$ cat src/rtl/ifid_fetch_queue.sv
// IF/ID instruction queue: DEPTH-entry circular buffer of {instr, pc} pairs between fetch and decode.
// Latency: one cycle from push to head visibility (show-ahead head, no input-to-output bypass).
// Backpressure: in_ready drops only on full (registered state); flush empties the queue and drops any same-cycle push.
module ifid_fetch_queue #(
    parameter int          DEPTH     = 4,
    parameter int          PTR_W     = 2,
    parameter logic [31:0] NOP_INSTR = 32'h0000_0000,
    parameter logic [31:0] RESET_PC  = 32'h0000_3000
) (
    input  logic             clk,
    input  logic             reset,
    input  logic             in_valid,
    input  logic [31:0]      in_instr,
    input  logic [31:0]      in_pc,
    output logic             in_ready,
    output logic             out_valid,
    output logic [31:0]      out_instr,
    output logic [31:0]      out_pc,
    input  logic             out_ready,
    input  logic             flush,
    output logic [PTR_W:0]   count
);

    typedef struct packed {
        logic [31:0] instr;
        logic [31:0] pc;
    } entry_t;

    localparam logic [PTR_W:0] CNT_FULL = (PTR_W+1)'(DEPTH);

    entry_t           mem [DEPTH];
    logic [PTR_W-1:0] wp;
    logic [PTR_W-1:0] rp;
    logic [PTR_W:0]   cnt;
    logic             push;
    logic             pop;

    // in_ready looks only at the occupancy register, so a full queue refuses
    // a push even when decode pops in the same cycle.
    assign in_ready  = (cnt != CNT_FULL);
    assign out_valid = (cnt != '0);
    assign count     = cnt;

    assign push = in_valid & in_ready & ~flush;
    assign pop  = out_valid & out_ready & ~flush;

    assign out_instr = out_valid ? mem[rp].instr : NOP_INSTR;
    assign out_pc    = out_valid ? mem[rp].pc    : RESET_PC;

    always_ff @(posedge clk or negedge reset) begin
        if (!reset) begin
            wp  <= '0;
            rp  <= '0;
            cnt <= '0;
        end else if (flush) begin
            wp  <= '0;
            rp  <= '0;
            cnt <= '0;
        end else begin
            if (push) begin
                wp <= wp + 1'b1;
            end
            if (pop) begin
                rp <= rp + 1'b1;
            end
            if (push && !pop) begin
                cnt <= cnt + 1'b1;
            end else if (pop && !push) begin
                cnt <= cnt - 1'b1;
            end
        end
    end

    // Storage carries no reset; only entries between rp and wp are ever observed.
    always_ff @(posedge clk) begin
        if (push) begin
            mem[wp] <= '{instr: in_instr, pc: in_pc};
        end
    end

endmodule
$ cat config.mk
export PLATFORM = ihp-sg13g2
export DESIGN_NAME = ifid_fetch_queue
export DESIGN_NICKNAME = d
export VERILOG_FILES = /design/src/rtl/ifid_fetch_queue.sv
export SDC_FILE = /design/constraint.sdc
export NUM_CORES = 1
export LEC_CHECK = 0
export ABC_AREA = 1
export BUFFER_PORTS_ARGS = -buffer_cell sg13g2_buf_2
export CORE_UTILIZATION = 40
export CTS_BUF_LIST = sg13g2_buf_8
export CTS_CLUSTER_DIAMETER = 60
export DETAILED_ROUTE_END_ITERATION = 8
export PLACE_DENSITY_LB_ADDON = 0.12
export SETUP_SLACK_MARGIN = 0.1
export SKIP_LAST_GASP = 1
export SLEW_MARGIN = 25
export SYNTH_ARGS = -nofsm -noshare
export SYNTH_HDL_FRONTEND = slang
export SYNTH_SLANG_ARGS = --single-unit
$ cat constraint.sdc
create_clock -name clk -period 1.5 [get_ports clk]
set_input_delay 0.15 -clock clk [delete_from_list [all_inputs] [get_ports clk]]
set_output_delay 0.15 -clock clk [all_outputs]
set_load 0.1 [all_outputs]
# After elaboration in Yosys (flattened, before gate mapping)
# Memory sizes are Yosys's and may differ from the RTL's.
# Index checks and enable logic that the tools add are counted.
[word_totals]
wordCells = 33
reg_bits = 7
mem_count = 1
mem_bits_rw = 256
[classes]
eq_ne = 1
n_reduce_logical = 8
n_mux = 11
bitwise = 5
add_sub_neg = 4
[memory_table]
columns = ["name", "words", "width", "read_ports", "rd_clocked_by_memory_dff", "wr", "line", "text"]
rows = [
  ["mem", 4, 64, 1, 0, 1, "31", "entry_t mem [DEPTH];"],
]
[op_table]
columns = ["cell", "n"]
rows = [
  ["32-bit two-way mux", 2],
  ["3-bit two-way mux", 3],
  ["2-bit two-way mux", 4],
  ["3-bit nonzero test", 2],
  ["2-bit by 1-bit adder with 2-bit output, second input constant", 2],
  ["1-bit bitwise AND", 4],
  ["2-bit nonzero test", 2],
  ["3-bit by 1-bit adder with 3-bit output, second input constant", 1],
  ["3-bit inequality test, second input constant", 1],
  ["3-bit by 1-bit subtractor with 3-bit output, second input constant", 1],
  ["1-bit logical AND", 2],
  ["1-bit zero test", 2],
  ["1-bit two-way mux", 2],
  ["1-bit NOT", 1],
]

# Longest topological paths before layout
# Gate-level depths: netlist of run 1.
[depth]
word_depth = 8
mapped_depth = 10

# Worst setup path before layout of run 1
# No wires, ideal clock.
[synth_timing]
kind = "reg2out"
start = "reg cnt[0], in the netlist count[0]"
end = "out out_instr[0]"
slack_ns = -0.511
path_buffers = 1
arrival_ns = 1.861
path_stages_with_launch = 6
cell_sequence = "dfrbpq_1 nor2_2 nand2_2 inv_1 buf_1 a21oi_1"
[synth_between]
elab_chain_len = 2
[synth_rtl]
columns = ["element", "line", "text"]
rows = [
  ["start: declaration", "34", "logic [PTR_W:0] cnt;"],
  ["start signal: assignment", "67", "cnt <= cnt + 1'b1;"],
  ["start signal: assignment", "69", "cnt <= cnt - 1'b1;"],
  ["3-bit nonzero test", "41", "assign out_valid = (cnt != '0);"],
  ["named net out_valid", "16", "output logic out_valid,"],
  ["32-bit two-way mux", "47", "assign out_instr = out_valid ? mem[rp].instr : NOP_INSTR;"],
  ["end: declaration", "17", "output logic [31:0] out_instr,"],
]
# The timed path passes the listed nets, and every way through them passes these cells.

# Final worst setup path of run 1
[layout_timing]
start = "reg rp[0]"
end = "out out_pc[12]"
[layout_between]
elab_chain_len = 2
[layout_rtl]
columns = ["element", "line", "text"]
rows = [
  ["start: declaration", "33", "logic [PTR_W-1:0] rp;"],
  ["start signal: assignment", "64", "rp <= rp + 1'b1;"],
  ["memory 4 x 64 bit", "-", ""],
  ["32-bit two-way mux", "48", "assign out_pc = out_valid ? mem[rp].pc : RESET_PC;"],
  ["end: declaration", "18", "output logic [31:0] out_pc,"],
]
# Every way passes these cells.

==> results.md, run 1 <==
* Outcome: finished, final reports clean
* RR Startpoint: count[0]
* Vias in the first global route at between 10000 and 15000
* Antenna-violating nets left at 0
* Core area at roughly 0.056 mm^2
* Fmax at between 700 and 800 MHz
* Setup TNS Final at 0 ps
* Final setup viols at 0
* Clock root buffer: buf_8
* H-tree Lvls at 3
* Hold slack at between 100 and 150 ps
* Crit-path max cell delay at roughly 270 ps
* Max clock buf depth at 3
* Initial Util at about two fifths
* Vias at between 10000 and 15000
* Worst Hold Class: in -> reg
* Yosys top cell by area: dfrbpq_1
* Total gr overflow at 0
* Site Rows at just over 60
* Slowest cell on crit path: o21ai_1
* Slew headroom at between 80 and 90%
* Largest net degree at the start of global routing at 9
* Slew Limit Fails at 0
* Diodes inserted at 0
* Total leakage power at approximately 1800 nW
* Dpl cell area at 0.02917 mm^2
* Dpl hpwl at approximately 34 mm
* Clock slew seen by the registers of the worst setup and hold paths at roughly 30 ps
* Least-Margin Pin Slew at approximately 310 ps
* CP Class: reg -> out
* Final Hold Viols at 0
* Die Ht at roughly 270 um
* Tcrit/Tclk final at a little over 90%
* Fill cells at about 3000
* Cell area after synthesis at 0.02289 mm^2
* Tmin final at roughly 1400 ps
* # clock sinks at ~260
* Most frequent cells in the layout: o21ai_1 (325), nand2_1 (266), dfrbpq_1 (258)
* Layout Utilization at 57.18%
* Power per cell area at 1095 mW/mm^2
* Vias per Instance at between 5 and 6
* Top-area cell type share of the netlist area at around 56%
* Yosys cell types at 24
* Later-pin clock latency in the skew report at roughly 280 ps
* Worst Setup End Kind: output port
* Detailed Route Iter0 Violations at between 400 and 500
* Post-synthesis cell count at ~1400
* Hold_sp: in_instr[19]
* Drt wl/cell at around 22 um
* Post-Route Skew at just under 8 ps
* Commonest non-fill, non-tap cell in the layout: o21ai_1
* IO buf count at between 100 and 150
* Io pins at 138
* Sequence of cells on the critical path: buf_4, a21o_1, a21oi_1, o21ai_1, buf_16
* Final Cell Area at about 0.032 mm^2
* #FFs+latches synth at between 200 and 300
* Area contributors post-synth: dfrbpq_1 (56%), o21ai_1 (13%), nand2_1 (8.4%)
* Nets at approximately 2000
* GRT Overall Usage at under 10%
* Unrepaired setup endpoints after global routing: yes
* TritonCTS buffer count at 47
* Max Fanout on Critical Path at 7
* Max-fanout violation count at 0
* Register area at around 0.013 mm^2
* CTS tree: built
* GPL Wtd Cong at roughly 0.50
* YS warnings at 1
* Critical Path Start: rp[0]
* Avg Inst Size Synth at 15.82 um^2
* DRC at 0
* CP required at 1350 ps
* Maximum vdd drop at roughly 22000 uV
* Max-cap viol count at 0
* Die Footprint at ~0.075 mm^2
* Worst EP arrival at ~1200 ps
* Initial antenna violation count at 0
* Layout cell share with drive strength beyond 1 at ~22%
* TAP cells at 0
* Area grow syn2layout at 39.64%
* Routed WL at between 40 and 50 mm
* Crit path launch type: register
* Die Width at around 270 um
* Seq/Total Area, Yosys at about 56%
* 1st-pass router iterations at 4
* Multi-input gate area at between 0.008 and 0.009 mm^2
* Global-route wire length before repair at between 70 and 80 mm
[kinds of logic after synthesis]
| kind of cell | count (synthesis) | share of synthesized area (%) |
|---|---|---|
| XOR/XNOR | 1 | 0.06341 |
| AO/OA/AOI/OAI | 459 | 18.25 |
| flip-flops | 263 | 56.28 |
| other | 1 | 0.03170 |
| AND/OR/NAND/NOR | 475 | 16.76 |
| buffers and inverters | 248 | 8.623 |
[cells in the mapped netlist (all sizes together)]
master and count:
o21ai 325, dfrbpq 263, nand2b 124, xnor2 1, nand3 68, a21o 2, nor2 7, a21oi 132
or3 1, buf 109, tiehi 1, or2 1, inv 139, nand4 1, nand2 271, nor3 1
nor2b 1
[report_power, final]
group,switching [mW],internal [mW]
clock network,1.91,2.73
registers,0.926,13.4
logic,8.58,7.46
[metrics by stage]
| stage | setup WS (ps) | std cells | total power [mW] |
|---|---|---|---|
| 2_1_floorplan | -0.7612 | 1702 | 22.65 |
| 3_3_place_gp | 113.8 | 1910 | 29.48 |
| 3_5_place_dp | 51.83 | 1910 | 29.60 |
| 4_1_cts | 51.19 | 1983 | 34.61 |
| 5_1_grt | 3.836 | 1998 | 36.51 |
| 6_report | 115.0 | 1998 | 35.02 |
[flip-flops by register name, indices dropped and copies added, names as in the netlist]
name / count
rp: 2
wp: 2
count: 3
mem: 256
[worst max-delay path: cells and delay by family (launching register included)]
kind | cells | cell delay [ps]
buffers and inverters | 2 | 320
AO/OA/AOI/OAI | 3 | 390
flip-flops | 1 | 240
[layer usage]
metal,up-vias,part of all wire (%),global-route usage [%],routed length (um)
Metal1,5767,-,-,-
Metal2,4573,55,18.69,24640
Metal3,101,44,12.55,19620
Metal4,0,1.4,0,606
Metal5,-,0,0,0
[worst paths after layout]
path	to	slack (ps)	cells past startpoint
max in group asynchronous	wp[0]	1350	1
hold reg to reg	mem[0][22]	280	2
min in group asynchronous	rp[1]	120	1
setup reg to reg	mem[1][35]	200	9
hold / removal	mem[3][51]	110	3
setup / recovery	out_pc[12]	110	5
[cell type report]
type | count | share of cell area [%]
clock buffers | 55 | 4.058
clock inverters | 13 | 0.2724
inverters | 139 | 2.469
multi-input cells | 935 | 26.57
flip-flops and latches | 263 | 40.33
tie cells | 256 | 5.812
repair buffers | 337 | 20.49
[timing repair]
action,in CTS,in global routing
hold buffers,1,0
setup buffers,4,15
setup endpoints to repair,94,144
endpoints found under the hold margin,1,0
pin swaps,40,58
resized for setup,95,91
(Power assumes the default switching activity.)
==> run 2: changes to the inputs <==
==> constraint.sdc (replaced) <==
create_clock -name clk -period 1.5 [get_ports clk]
set_input_delay 0.3 -clock clk [delete_from_list [all_inputs] [get_ports clk]]
set_output_delay 0.3 -clock clk [all_outputs]
set_load 0.1 [all_outputs]
==> run 2 against run 1 <==
  * The flow now finishes with violations (setup timing)
  * Wire length barely moved
  * Clock power rose by 2%
  * Core utilization rose by 1.3 points
  * Cell count rose by 0.80%
  * Critical endpoint is now out_pc[2]
  * Largest cell class unchanged
  * Highest routed layer is now Metal5
==> results.md, run 2 (synthesis results as in run 1) <==
* Outcome: finished, violations left
* Failing checks: setup timing
* GRT Overall Usage at around 7.7%
* Total Power at 35.78 mW
* FF-to-FF path depth at 11
* Crit path buf inv count at 5
* Total leakage power at between 1500 and 2000 nW
* DRC at 0
* GPL Wtd Cong at ~0.5
* Hold slack at 186.5 ps
* Slowest cell on crit path: dfrbpq_2
* WHS Path Cells at 2
* Maximum vdd drop at between 10000 and 15000 uV
* GR Util Metal4 at 0%
* Least-Margin Pin Slew at 240.6 ps
* Final setup viols at 9
* Worst EP arrival at about 1200 ps
* Core area at 0.05591 mm^2
* Max reg flops at roughly 260
* Vias per Instance at around 5.2
* TAP cells at 0
* Layout cell share with drive strength beyond 1 at approximately 25%
* Routed WL at between 40 and 50 mm
* Nets at 2066
* Clock slew seen by the registers of the worst setup and hold paths at approximately 30 ps
* Max-cap viol count at 0
* Later-pin clock latency in the skew report at between 200 and 300 ps
* Max clock buf depth at 3
* Initial Util at 40.95%
* Most frequent cells in the layout: o21ai_1 (325), dfrbpq_1 (258), tiehi (256)
* Tcrit/Tclk final at 101.1%
* Power per cell area at ~1100 mW/mm^2
* Crit-path max cell delay at ~240 ps
* Fmax at approximately 660 MHz
* Post-Route Skew at a little under 8 ps
* Fill cells at 2981
* Commonest non-fill, non-tap cell in the layout: o21ai_1
* GR peak layer: Metal2
* Largest net degree at the start of global routing at 9
* Dpl hpwl at 34.29 mm
* Max Fanout on Critical Path at 6
* 1st-pass router iterations at 4
* CP required at roughly 1200 ps
* Crit path launch type: register
* IO buf count at ~140
* Vias at roughly 11000
* Cell repeated most along the worst path: buf_16
* Worst Hold Class: in -> reg
* Final Worst Setup Slack at -16.20 ps
* Total gr overflow at 0
* TritonCTS buffer count at 47
* Slew headroom at between 90% and 100%
* Slew Limit Fails at 0
* CTS tree: built
* Top reg by flops: mem
* Delay-heaviest family, CP: buffers and inverters
* Io pins at around 140
* Crit path depth at 8
* Max-fanout violation count at 0
* Unrepaired setup endpoints after global routing: yes
* Global-route wire length before repair at roughly 71 mm
* Antenna-violating nets left at 0
* Site Rows at 62
* Sequence of cells on the critical path: inv_8, buf_16, buf_16, buf_16, a21oi_2, o21ai_1, a21oi_2, buf_16
* H-tree Lvls at 3
* Die Footprint at between 0.07 and 0.08 mm^2
* CP Class: reg -> out
* Die Width at 274.2 um
* Dpl cell area at between 0.02 and 0.03 mm^2
* Final non-filler cell total at 2014
* Metal3 usage at approximately 13%
* Drt wl/cell at 22.30 um
* Final Cell Area at ~0.033 mm^2
* # clock sinks at between 200 and 300
* Final Hold Viols at 0
* Die Ht at between 200 and 300 um
* Area grow syn2layout at 42.85%
* Worst Setup End Kind: output port
* Tmin final at 1516 ps
* Clock root buffer: buf_8
* # placed instances at approximately 1900
* Detailed Route Iter0 Violations at a little under 500
* Initial antenna violation count at 0
* Place WS at roughly 42 ps
* Metal2 Use GR at 18.99%
* Vias in the first global route at 11072
* Diodes inserted at 0
-- run 2: cell count changes in the layout (fill, tap and decap cells not counted), moves of 3 or more --
| cell | previous run | this run |
|---|---|---|
| a21oi_1 | 46 | 37 |
| a21oi_2 | 86 | 95 |
| buf_1 | 68 | 88 |
| buf_16 | 80 | 89 |
| buf_2 | 115 | 107 |
| buf_4 | 39 | 34 |
| buf_8 | 89 | 94 |
| inv_1 | 141 | 138 |
| nand2_1 | 266 | 211 |
| nand2_2 | 5 | 60 |
-- run 2: power breakdown --
group,internal (mW),switching [mW]
Clock,2.82,1.94
Combinational,7.91,8.71
Sequential,13.4,0.984
Total,24.1,11.6
-- run 2: worst paths after layout --
check | from | endpoint | slack, ps
worst min register to register | mem[0][55] | mem[0][55] | 290
worst min-delay path | flush | rp[0] | 190
worst max register to register | count[0] | mem[1][45] | 160
worst max-delay path | rp[0] | out_pc[2] | -20
min in group asynchronous | reset | count[1] | 290
max in group asynchronous | reset | rp[1] | 1180
-- run 2: repair_timing --
item | CTS | global route
setup buffers | 10 | 10
hold buffers | 0 | 0
pin swaps | 59 | 61
setup endpoints to repair | 72 | 184
resized for setup | 138 | 94
gates cloned | 0 | 0
-- run 2: routing by layer --
layer	wire (um)	vias up
Metal5	4	-
Metal1	-	5808
Metal3	19600	89
Metal4	530	2
Metal2	24770	4654
-- run 2: cell type report --
cell class | count | area [um^2] | share of cell area [%]
Clock buffer | 57 | 1344 | 4.111
Clock inverter | 9 | 63.50 | 0.1942
Inverter | 139 | 789.3 | 2.414
Multi-Input combinational cell | 935 | 8740 | 26.73
Sequential cell | 263 | 12890 | 39.43
Tie cell | 256 | 1858 | 5.682
Timing Repair Buffer | 355 | 7013 | 21.44
-- run 2: through the flow --
stage                     setup TNS (ps)  utilization [%]
after global routing               -5270            58.49
final                             -76.89            58.49
after global placement                 0            52.73
after detailed placement               0            52.74
after CTS                          -2025            57.11
after floorplan                    -9966                -
